===== src/rtl/apb_fsm_controller.sv =====
// AHB-to-APB bridge controller: one AHB transfer becomes one APB setup/access pair.
// Address, select and write data are held in registers so the APB side never sees raw AHB inputs.
module apb_fsm_controller (
    input  logic        Hclk,
    input  logic        Hreset,
    input  logic        valid,
    input  logic        Hwrite,
    input  logic [31:0] Haddr,
    input  logic [31:0] Hwdata,
    input  logic [2:0]  Temp_selx,
    input  logic [31:0] Prdata,
    output logic [2:0]  Pselx,
    output logic        Penable,
    output logic        Pwrite,
    output logic [31:0] Paddr,
    output logic [31:0] Pwdata,
    output logic        Hreadyout,
    output logic [31:0] Hrdata,
    output logic [1:0]  Hresp
);

    // state   | meaning
    // IDLE    | no transfer, ready for a request
    // WWAIT   | write address captured, waiting for the write data phase
    // READ    | APB read setup phase
    // RENABLE | APB read access phase, read data returned
    // WRITE   | APB write setup phase
    // WENABLE | APB write access phase
    typedef enum logic [2:0] {
        IDLE    = 3'd0,
        WWAIT   = 3'd1,
        READ    = 3'd2,
        RENABLE = 3'd3,
        WRITE   = 3'd4,
        WENABLE = 3'd5
    } state_t;

    state_t      state_q;
    logic [31:0] addr_q;
    logic [31:0] data_q;
    logic [2:0]  sel_q;
    logic        dir_q;

    always_ff @(posedge Hclk) begin
        if (Hreset) begin
            state_q <= IDLE;
            addr_q  <= 32'h0;
            data_q  <= 32'h0;
            sel_q   <= 3'b000;
            dir_q   <= 1'b0;
        end else begin
            unique case (state_q)
                // IDLE and both access phases share the request decode, giving back-to-back transfers.
                IDLE, RENABLE, WENABLE: begin
                    if (valid) begin
                        addr_q  <= Haddr;
                        sel_q   <= Temp_selx;
                        dir_q   <= Hwrite;
                        state_q <= Hwrite ? WWAIT : READ;
                    end else begin
                        state_q <= IDLE;
                    end
                end
                WWAIT: begin
                    data_q  <= Hwdata;
                    state_q <= WRITE;
                end
                READ:    state_q <= RENABLE;
                WRITE:   state_q <= WENABLE;
                default: state_q <= IDLE;
            endcase
        end
    end

    logic in_read_phase;
    logic in_write_phase;

    assign in_read_phase  = (state_q == READ)  || (state_q == RENABLE);
    assign in_write_phase = (state_q == WRITE) || (state_q == WENABLE);

    assign Pselx     = (in_read_phase || in_write_phase) ? sel_q : 3'b000;
    assign Penable   = (state_q == RENABLE) || (state_q == WENABLE);
    assign Pwrite    = in_write_phase && dir_q;
    assign Paddr     = addr_q;
    assign Pwdata    = data_q;
    assign Hreadyout = (state_q == IDLE) || (state_q == RENABLE) || (state_q == WENABLE);
    assign Hrdata    = (state_q == RENABLE) ? Prdata : 32'h0;
    assign Hresp     = 2'b00;

endmodule


===== config.mk =====
export PLATFORM = ihp-sg13g2
export DESIGN_NAME = apb_fsm_controller
export DESIGN_NICKNAME = d
export VERILOG_FILES = /design/src/rtl/apb_fsm_controller.sv
export SDC_FILE = /design/constraint.sdc
export NUM_CORES = 1
export LEC_CHECK = 0
export ABC_CLOCK_PERIOD_IN_PS = 1290
export BUFFER_PORTS_ARGS = -buffer_cell sg13g2_buf_2
export CAP_MARGIN = 20
export CELL_PAD_IN_SITES_DETAIL_PLACEMENT = 0
export CELL_PAD_IN_SITES_GLOBAL_PLACEMENT = 1
export CORE_ASPECT_RATIO = 1.1
export CORE_MARGIN = 20
export CORE_UTILIZATION = 32
export CTS_CLUSTER_DIAMETER = 40
export DETAILED_ROUTE_END_ITERATION = 6
export GPL_TIMING_DRIVEN = 0
export PLACE_DENSITY_LB_ADDON = 0.1
export SYNTH_ARGS = -nofsm -noshare
export SYNTH_HDL_FRONTEND = slang
export SYNTH_SLANG_ARGS = --single-unit

===== constraint.sdc =====
create_clock -name Hclk -period 1.29 [get_ports Hclk]
set_clock_uncertainty 0.15 [all_clocks]
set_input_delay 0.258 -clock Hclk [delete_from_list [all_inputs] [get_ports Hclk]]
set_output_delay 0.258 -clock Hclk [all_outputs]
set_load 0.02 [all_outputs]

# After elaboration in Yosys (flattened, before gate mapping)
# Cells that the tools add are included.
dict set report totals {
  elab_cells 25
  register_bits 71
  out_inout_bits 104
  in_bits 103
}
dict set report op_classes {
  n_eq_ne 5
  mux 5
  n_reduce_logical 10
}
# cell count
set op_table {}
lappend op_table {{32-bit 2-to-1 mux} 1}
lappend op_table {{3-bit one-hot mux with 4 select lines} 1}
lappend op_table {{3-bit by 2-bit == test with 1-bit output, second input constant} 2}
lappend op_table {{3-bit == test, second input constant} 2}
lappend op_table {{1-bit logical OR} 6}
lappend op_table {{2-bit 2-to-1 mux} 2}
lappend op_table {{3-bit by 1-bit == test with 1-bit output, second input constant} 1}
lappend op_table {{3-bit logical NOT} 1}
lappend op_table {{3-bit 2-to-1 mux} 1}
lappend op_table {{3-bit OR reduction} 1}
lappend op_table {{2-bit AND reduction} 1}
lappend op_table {{1-bit logical AND} 1}

# Longest topological paths before layout
# Gate-level depths: netlist of the first run.
dict set report depth {
  ltp_word 4
  mapped_depth 7
  mapped_depth_nobuf 4
}

# Least setup slack after synthesis of the first run
# OpenSTA, ideal clock, no wires.
dict set report synth_path {
  path_type {register -> output}
  start {register state_q[0]}
  end {output port Hrdata[10]}
  n_path_buf 2
  arrival_ns 0.834
  setup_slack_ns 0.048
  stages_incl_launch_ff 6
  required_ns 0.882
  cell_sequence {dfrbpq_1 -> buf_2 -> inv_1 -> nor3_1 -> buf_1 -> and2_1}
}
dict set report synth_via {
  elab_chain_cells 2
}
# element line_no
set synth_rtl {}
lappend synth_rtl {{start: declaration} 38} ;# state_t state_q;
lappend synth_rtl {{start signal: assignment} 59} ;# state_q <= Hwrite ? WWAIT : READ;
lappend synth_rtl {{3-bit by 2-bit == test with 1-bit output} 87} ;# assign Hrdata = (state_q == RENABLE) ? Prdata : 32'h0;
lappend synth_rtl {{32-bit 2-to-1 mux} 87}
lappend synth_rtl {{end: declaration} 18} ;# output logic [31:0] Hrdata,
# No other way between the ends.

# Final worst setup path of the first run
dict set report layout_path {
  start {register state_q[0]}
  end {output port Hrdata[13]}
}
# The elaborated chain is that of the path after synthesis.

==> key figures, run 1 <==
Clock network
  – Reg clk slew, reported paths: 30 ps
  – Clk Latency, worst-skew pair: 290 ps
  – TritonCTS clock tree: done
  – Clock buffer count from CTS: 17
  – CTS Sinks: 71
  – Root buf cell: buf_8
  – H-tree depth: 4
  – CTS max path bufs: 2

Placed design
  – Area after DPL: 8642 µm²
  – RD Place Congestion: 0.5563
  – Port buffer count: 203
  – Placed cell count: 623
  – HPWL after DPL: 14,010 µm
  – Dpl ws: -834.2 ps

Logic synthesis
  – Synth warnings: 1
  – Unique masters post-synth: 24
  – Synthesized netlist cell count: 327
  – Top cells by area, synth: dfrbpq_1, mux2_1, nand2_1
  – Register area share after synthesis: 56.78%
  – Post-synth top area share: 56.78%
  – Post-synthesis register bit count: 71
  – Netlist Area Pre-Place: 6125 µm²
  – Synth area leader: dfrbpq_1
  – Syn_area_per_cell: 18.73 µm²

Detailed routing
  – WL Metal4: 186 µm
  – # DRC: 0
  – WL final: 18,480 µm
  – Router iterations before antenna repair: 4
  – DRT Metal2 WL: 11,240 µm
  – Drt wl/cell: 25.81 µm
  – Starting DRC count in detailed routing: 126
  – Metal3 Routed Length: 7047 µm
  – Total number of vias: 3,311
  – Via density: 4.624
  – Final antenna-violating net count: 0

Flow run
  – MaxCap Viol Count: 0

GRT
  – Vias in the first global route: 3,512
  – GRT Overall Usage: 7.559%
  – Initial antenna violation count: 0
  – Grt total ovfl: 0
  – Global-route wire length before repair: 26,040 µm
  – Largest net degree at the start of global routing: 17

Power
  – Worst-case vdd ir drop: 8939 µV
  – Static Leak: 543.6 nW
  – Overall power: 7.653 mW
  – PD cells: 650.8 nW/µm²

Floorplanning
  – Chip Width: 171.9 µm
  – Initial Util: 33.30%
  – Tapcell Cnt: 0
  – Die Ht: 185.1 µm
  – Top Ports: 207
  – Cell Rows: 37
  – Core ar.: 18,390 µm²
  – Die footprint: 31,820 µm²

Setup path
  – CP max FO: 5
  – WP data required: 880 ps
  – Reg2reg start: state_q[2]
  – CP arrival: 1090 ps
  – Critical Path End Type: primary output
  – Crit path kind: flop to primary output
  – Setup crit start: state_q[0]
  – Crit path launch type: flop

Timing
  – Final Hold Vio Count: 0
  – Final setup fails: 103
  – Max-fanout violation count: 1
  – Slew Viols, Final: 0
  – Max Fclk: 667.7 MHz
  – Tightest Pin Transition: 256.4 ps
  – Setup ws final: -207.7 ps
  – RSZ-0062 raised after global routing: yes
  – Relative slew margins: 89.77%
  – Final period util: 116.1%
  – Final min period: 1498 ps
  – Setup TNS: -12,880 ps
  – Hold slack: 9.838 ps

Status
  – Failing checks: max-fanout violations, negative setup slack
  – Run status: finished, violations left

Cells and area
  – Share of layout cells above drive strength 1: 48.88%
  – Area Growth Syn to Fin: 91.97%
  – Layout Nets: 812
  – Final Instance Area: 11,760 µm²
  – Fin cells: 716
  – Diodes inserted: 0
  – Final core occ: 63.93%
  – Most common cell after layout, fill and taps aside: buf_2
  – Most frequent cells in the layout: buf_2, tiehi, dfrbpq_1

Min path
  – Min-delay src: Hwdata[31]
  – Worst hold path class: input port to flop
-- registers in the layout, indices dropped and copies added (netlist names) --
signal,count
sel_q,3
Paddr,32
dir_q,1
state_q,3
Pwdata,32
-- cell usage after synthesis --
cell type,number
a21o_1,1
a21oi_1,34
a22oi_1,1
and2_1,38
and3_1,1
buf_1,16
buf_16,3
buf_2,4
buf_8,2
dfrbpq_1,71
inv_1,2
mux2_1,36
nand2_1,65
nand2b_1,1
nand4_1,1
nor2_1,3
nor2b_1,40
nor3_1,2
nor4_1,1
o21ai_1,1
tiehi,1
tielo,1
xnor2_1,1
xor2_1,1
-- kinds of logic after synthesis --
logic type	share of synthesized area (%)
flip-flops	56.78
XOR/XNOR	0.4739
buffers and inverters	5.658
AO/OA/AOI/OAI	5.568
multiplexers	10.66
AND/OR/NAND/NOR	20.62
other	0.2370
-- what timing repair did --
action                     in CTS  in global routing
hold endpoints to repair       30                  1
setup endpoints to repair     100                101
setup buffers                  25                 19
hold buffers                   30                  1
pin swaps                      38                 43
resized for setup             105                109
-- report_power, final --
part	switching [mW]	total [mW]	internal [mW]
clock network	0.772	2.64	1.87
logic	0.631	1.68	1.05
registers	0.0780	3.33	3.25
total	1.48	7.65	6.17
-- worst max-delay path: stages (launching register included) --
cell and delay (ps):
dfrbpq_2 220, inv_4 40, nor3_2 130, buf_2 130, buf_1 80, and2_2 120, buf_8 80
-- final cells by class --
type,instances,area (µm²)
inverter,2,18.14
buffer,21,266.7
timing repair buffer,296,4048
clock inverter,9,48.99
sequential,71,3484
tie,73,529.8
clock buffer,17,749.3
fill,909,6635
multi-input combinational,227,2615
-- per-layer routing --
layer | global-route usage, % | part of all wire (%)
Metal2 | 20.65 | 61
Metal3 | 10.70 | 38
Metal4 | 0 | 1.0
Metal5 | 0 | 0
-- path summary, 6_finish.rpt --
| path | to | slack [ps] | cells after the start |
|---|---|---|---|
| setup / recovery | Hrdata[13] | -210 | 6 |
| hold / removal | Pwdata[31] | 10 | 3 |
| setup reg to reg | Paddr[29] | -170 | 10 |
| hold reg to reg | Pwdata[23] | 140 | 2 |
Power figures use the tool's default switching activity.
==> inputs of run 2 (changes only) <==
CORE_ASPECT_RATIO = 1.5   (was 1.1)
==> run 2 against run 1 <==
  * The run still ends with max-fanout violations, negative setup slack unresolved
  * Register-to-register slack gained 70 ps
  * Global-route usage down 0.13 points
  * Flip-flop and latch count did not move
  * Maximum frequency is 3.0% higher
  * Sequential power barely moved
  * Non-clock buffer count is 6 lower
  * Cell area decreased by 5.7%
  * Clock power about the same
  * Power decreased by 3.9%
  * Largest cell class unchanged
  * Highest routed layer unchanged
==> key figures, run 2 (synthesized netlist as in run 1, its figures left out) <==
Status
  – Run status: finished, violations left
  – Failing checks: max-fanout violations, negative setup slack

Power
  – Static Leak: 583.8 nW
  – P_int: 5.978 mW
  – Combinational share of power: 19.1%
  – PD cells: 663.0 nW/µm²
  – Psw: 1.372 mW
  – Clk network pwr share: 35.7%
  – Worst-case vdd ir drop: 10,390 µV
  – Sequential cell fraction of total power: 45.2%
  – Sw Ratio: 18.67%

Setup path
  – Reg2reg setup slack: -100 ps
  – CP arrival: 1050 ps
  – Worst R2R Path Depth: 10
  – Setup crit start: state_q[1]
  – Crit path launch type: flop
  – Crit path kind: flop to primary output
  – CP max FO: 4
  – Reg2reg start: state_q[2]
  – Critical Path End Type: primary output
  – WP data required: 880 ps
  – FF-to-FF End: sel_q[2]

Detailed routing
  – Metal3 Routed Length: 7147 µm
  – DRT Metal2 WL: 10,050 µm
  – Max layer used: Metal4
  – Total number of vias: 3,176
  – Final antenna-violating net count: 0
  – Via density: 4.473
  – WL final: 17,280 µm
  – Drt wl/cell: 24.33 µm
  – Router iterations before antenna repair: 4
  – WL Metal4: 84 µm
  – Starting DRC count in detailed routing: 109
  – # DRC: 0

Cells and area
  – Most common cell after layout, fill and taps aside: buf_2
  – Most frequent cells in the layout: buf_2, tiehi, dfrbpq_1
  – Final Instance Area: 11,090 µm²
  – Layout Nets: 806
  – Share of layout cells above drive strength 1: 38.87%
  – Fin cells: 710
  – Area Growth Syn to Fin: 81.01%
  – Diodes inserted: 0

Clock network
  – Reg clk slew, reported paths: 30 ps
  – Root buf cell: buf_8
  – CTS Sinks: 71
  – Clock buffer count from CTS: 17
  – CTS max path bufs: 2
  – Clk Latency, worst-skew pair: 290 ps
  – H-tree depth: 4
  – TritonCTS clock tree: done

Timing
  – Slew Viols, Final: 0
  – RSZ-0062 raised after global routing: yes
  – Tightest Pin Transition: 196.1 ps
  – Final min period: 1455 ps
  – Hold slack: 15.42 ps
  – Setup ws final: -164.6 ps
  – Setup TNS: -7786 ps
  – Final period util: 112.8%
  – Max Fclk: 687.5 MHz
  – Final setup fails: 92
  – Max-fanout violation count: 1
  – Relative slew margins: 92.18%
  – Final Hold Vio Count: 0

GRT
  – Largest net degree at the start of global routing: 17
  – Global-route wire length before repair: 25,840 µm
  – GRT Overall Usage: 7.427%
  – Vias in the first global route: 3,477
  – Initial antenna violation count: 0
  – Grt total ovfl: 0

Floorplanning
  – Tapcell Cnt: 0
  – Core ar.: 18,760 µm²
  – Cell Rows: 44
  – Die Ht: 209.5 µm
  – Top Ports: 207
  – Die footprint: 32,040 µm²
  – Initial Util: 32.65%
  – Chip Width: 153.0 µm

Placed design
  – Port buffer count: 203
  – Area after DPL: 8642 µm²
  – Placed cell count: 623
  – RD Place Congestion: 0.5631
  – Dpl ws: -842.6 ps
  – HPWL after DPL: 13,900 µm

Min path
  – Hold EP: Pwdata[6]
  – Hold depth: 3
  – Worst hold path class: input port to flop
  – Min-delay src: Hwdata[6]

Flow run
  – MaxCap Viol Count: 0
run 2: cell count changes in the layout (fill, tap and decap cells not counted), sizes merged:
cell and change:
buf -6
run 2: repair_timing:
action / 4_1_cts / 5_1_grt
endpoints found under the setup margin: 104 / 102
hold buffers: 31 / 0
pin swaps: 37 / 10
hold endpoints to repair: 31 / 0
setup buffers: 33 / 16
resized for setup: 90 / 26
run 2: layer usage:
| layer | up-vias | track usage [%] |
|---|---|---|
| Metal1 | 1810 | - |
| Metal2 | 1348 | 19.75 |
| Metal3 | 18 | 10.98 |
| Metal4 | 0 | 0 |
| Metal5 | - | 0 |
run 2: how the worst max path moves through the flow:
| stage | to | slack (ps) | depth (start not counted) |
|---|---|---|---|
| floorplan | Hrdata[10] | 50 | 5 |
| global placement | Hrdata[18] | -150 | 6 |
| detailed placement | Paddr[5] | -840 | 10 |
| CTS | Hrdata[1] | -230 | 7 |
| global route | Hrdata[1] | -260 | 6 |
| finish | Hrdata[1] | -160 | 6 |
run 2: layout make-up:
type,instances,area [µm²]
fill,1022,7673
timing repair buffer,288,3582
sequential,71,3484
multi-input combinational,227,2330
clock buffer,17,749.3
tie,73,529.8
buffer,23,342.9
clock inverter,9,48.99
inverter,2,21.77
run 2: power by group through the flow:
stage                     sequential [mW]  combinational [mW]  clock [mW]
after floorplan                      3.42               0.598           0
after global placement               3.33                1.05           0
after detailed placement             3.34                1.09           0
after CTS                            3.32                1.37        2.68
after global routing                 3.34                1.51        2.77
final                                3.32                1.40        2.63
run 2: critical path, cell delays in order, from the launching register on:
cell and delay [ps]:
dfrbpq_2 210, inv_4 40, nor3_2 130, buf_2 120, buf_2 80, and2_2 110
buf_8 80
run 2: stage by stage:
step	utilization, %	power (mW)
6_report	59.10	7.351
5_1_grt	59.10	7.616
4_1_cts	58.15	7.367
3_5_place_dp	46.06	4.432
3_3_place_gp	45.21	4.386
2_1_floorplan	-	4.022
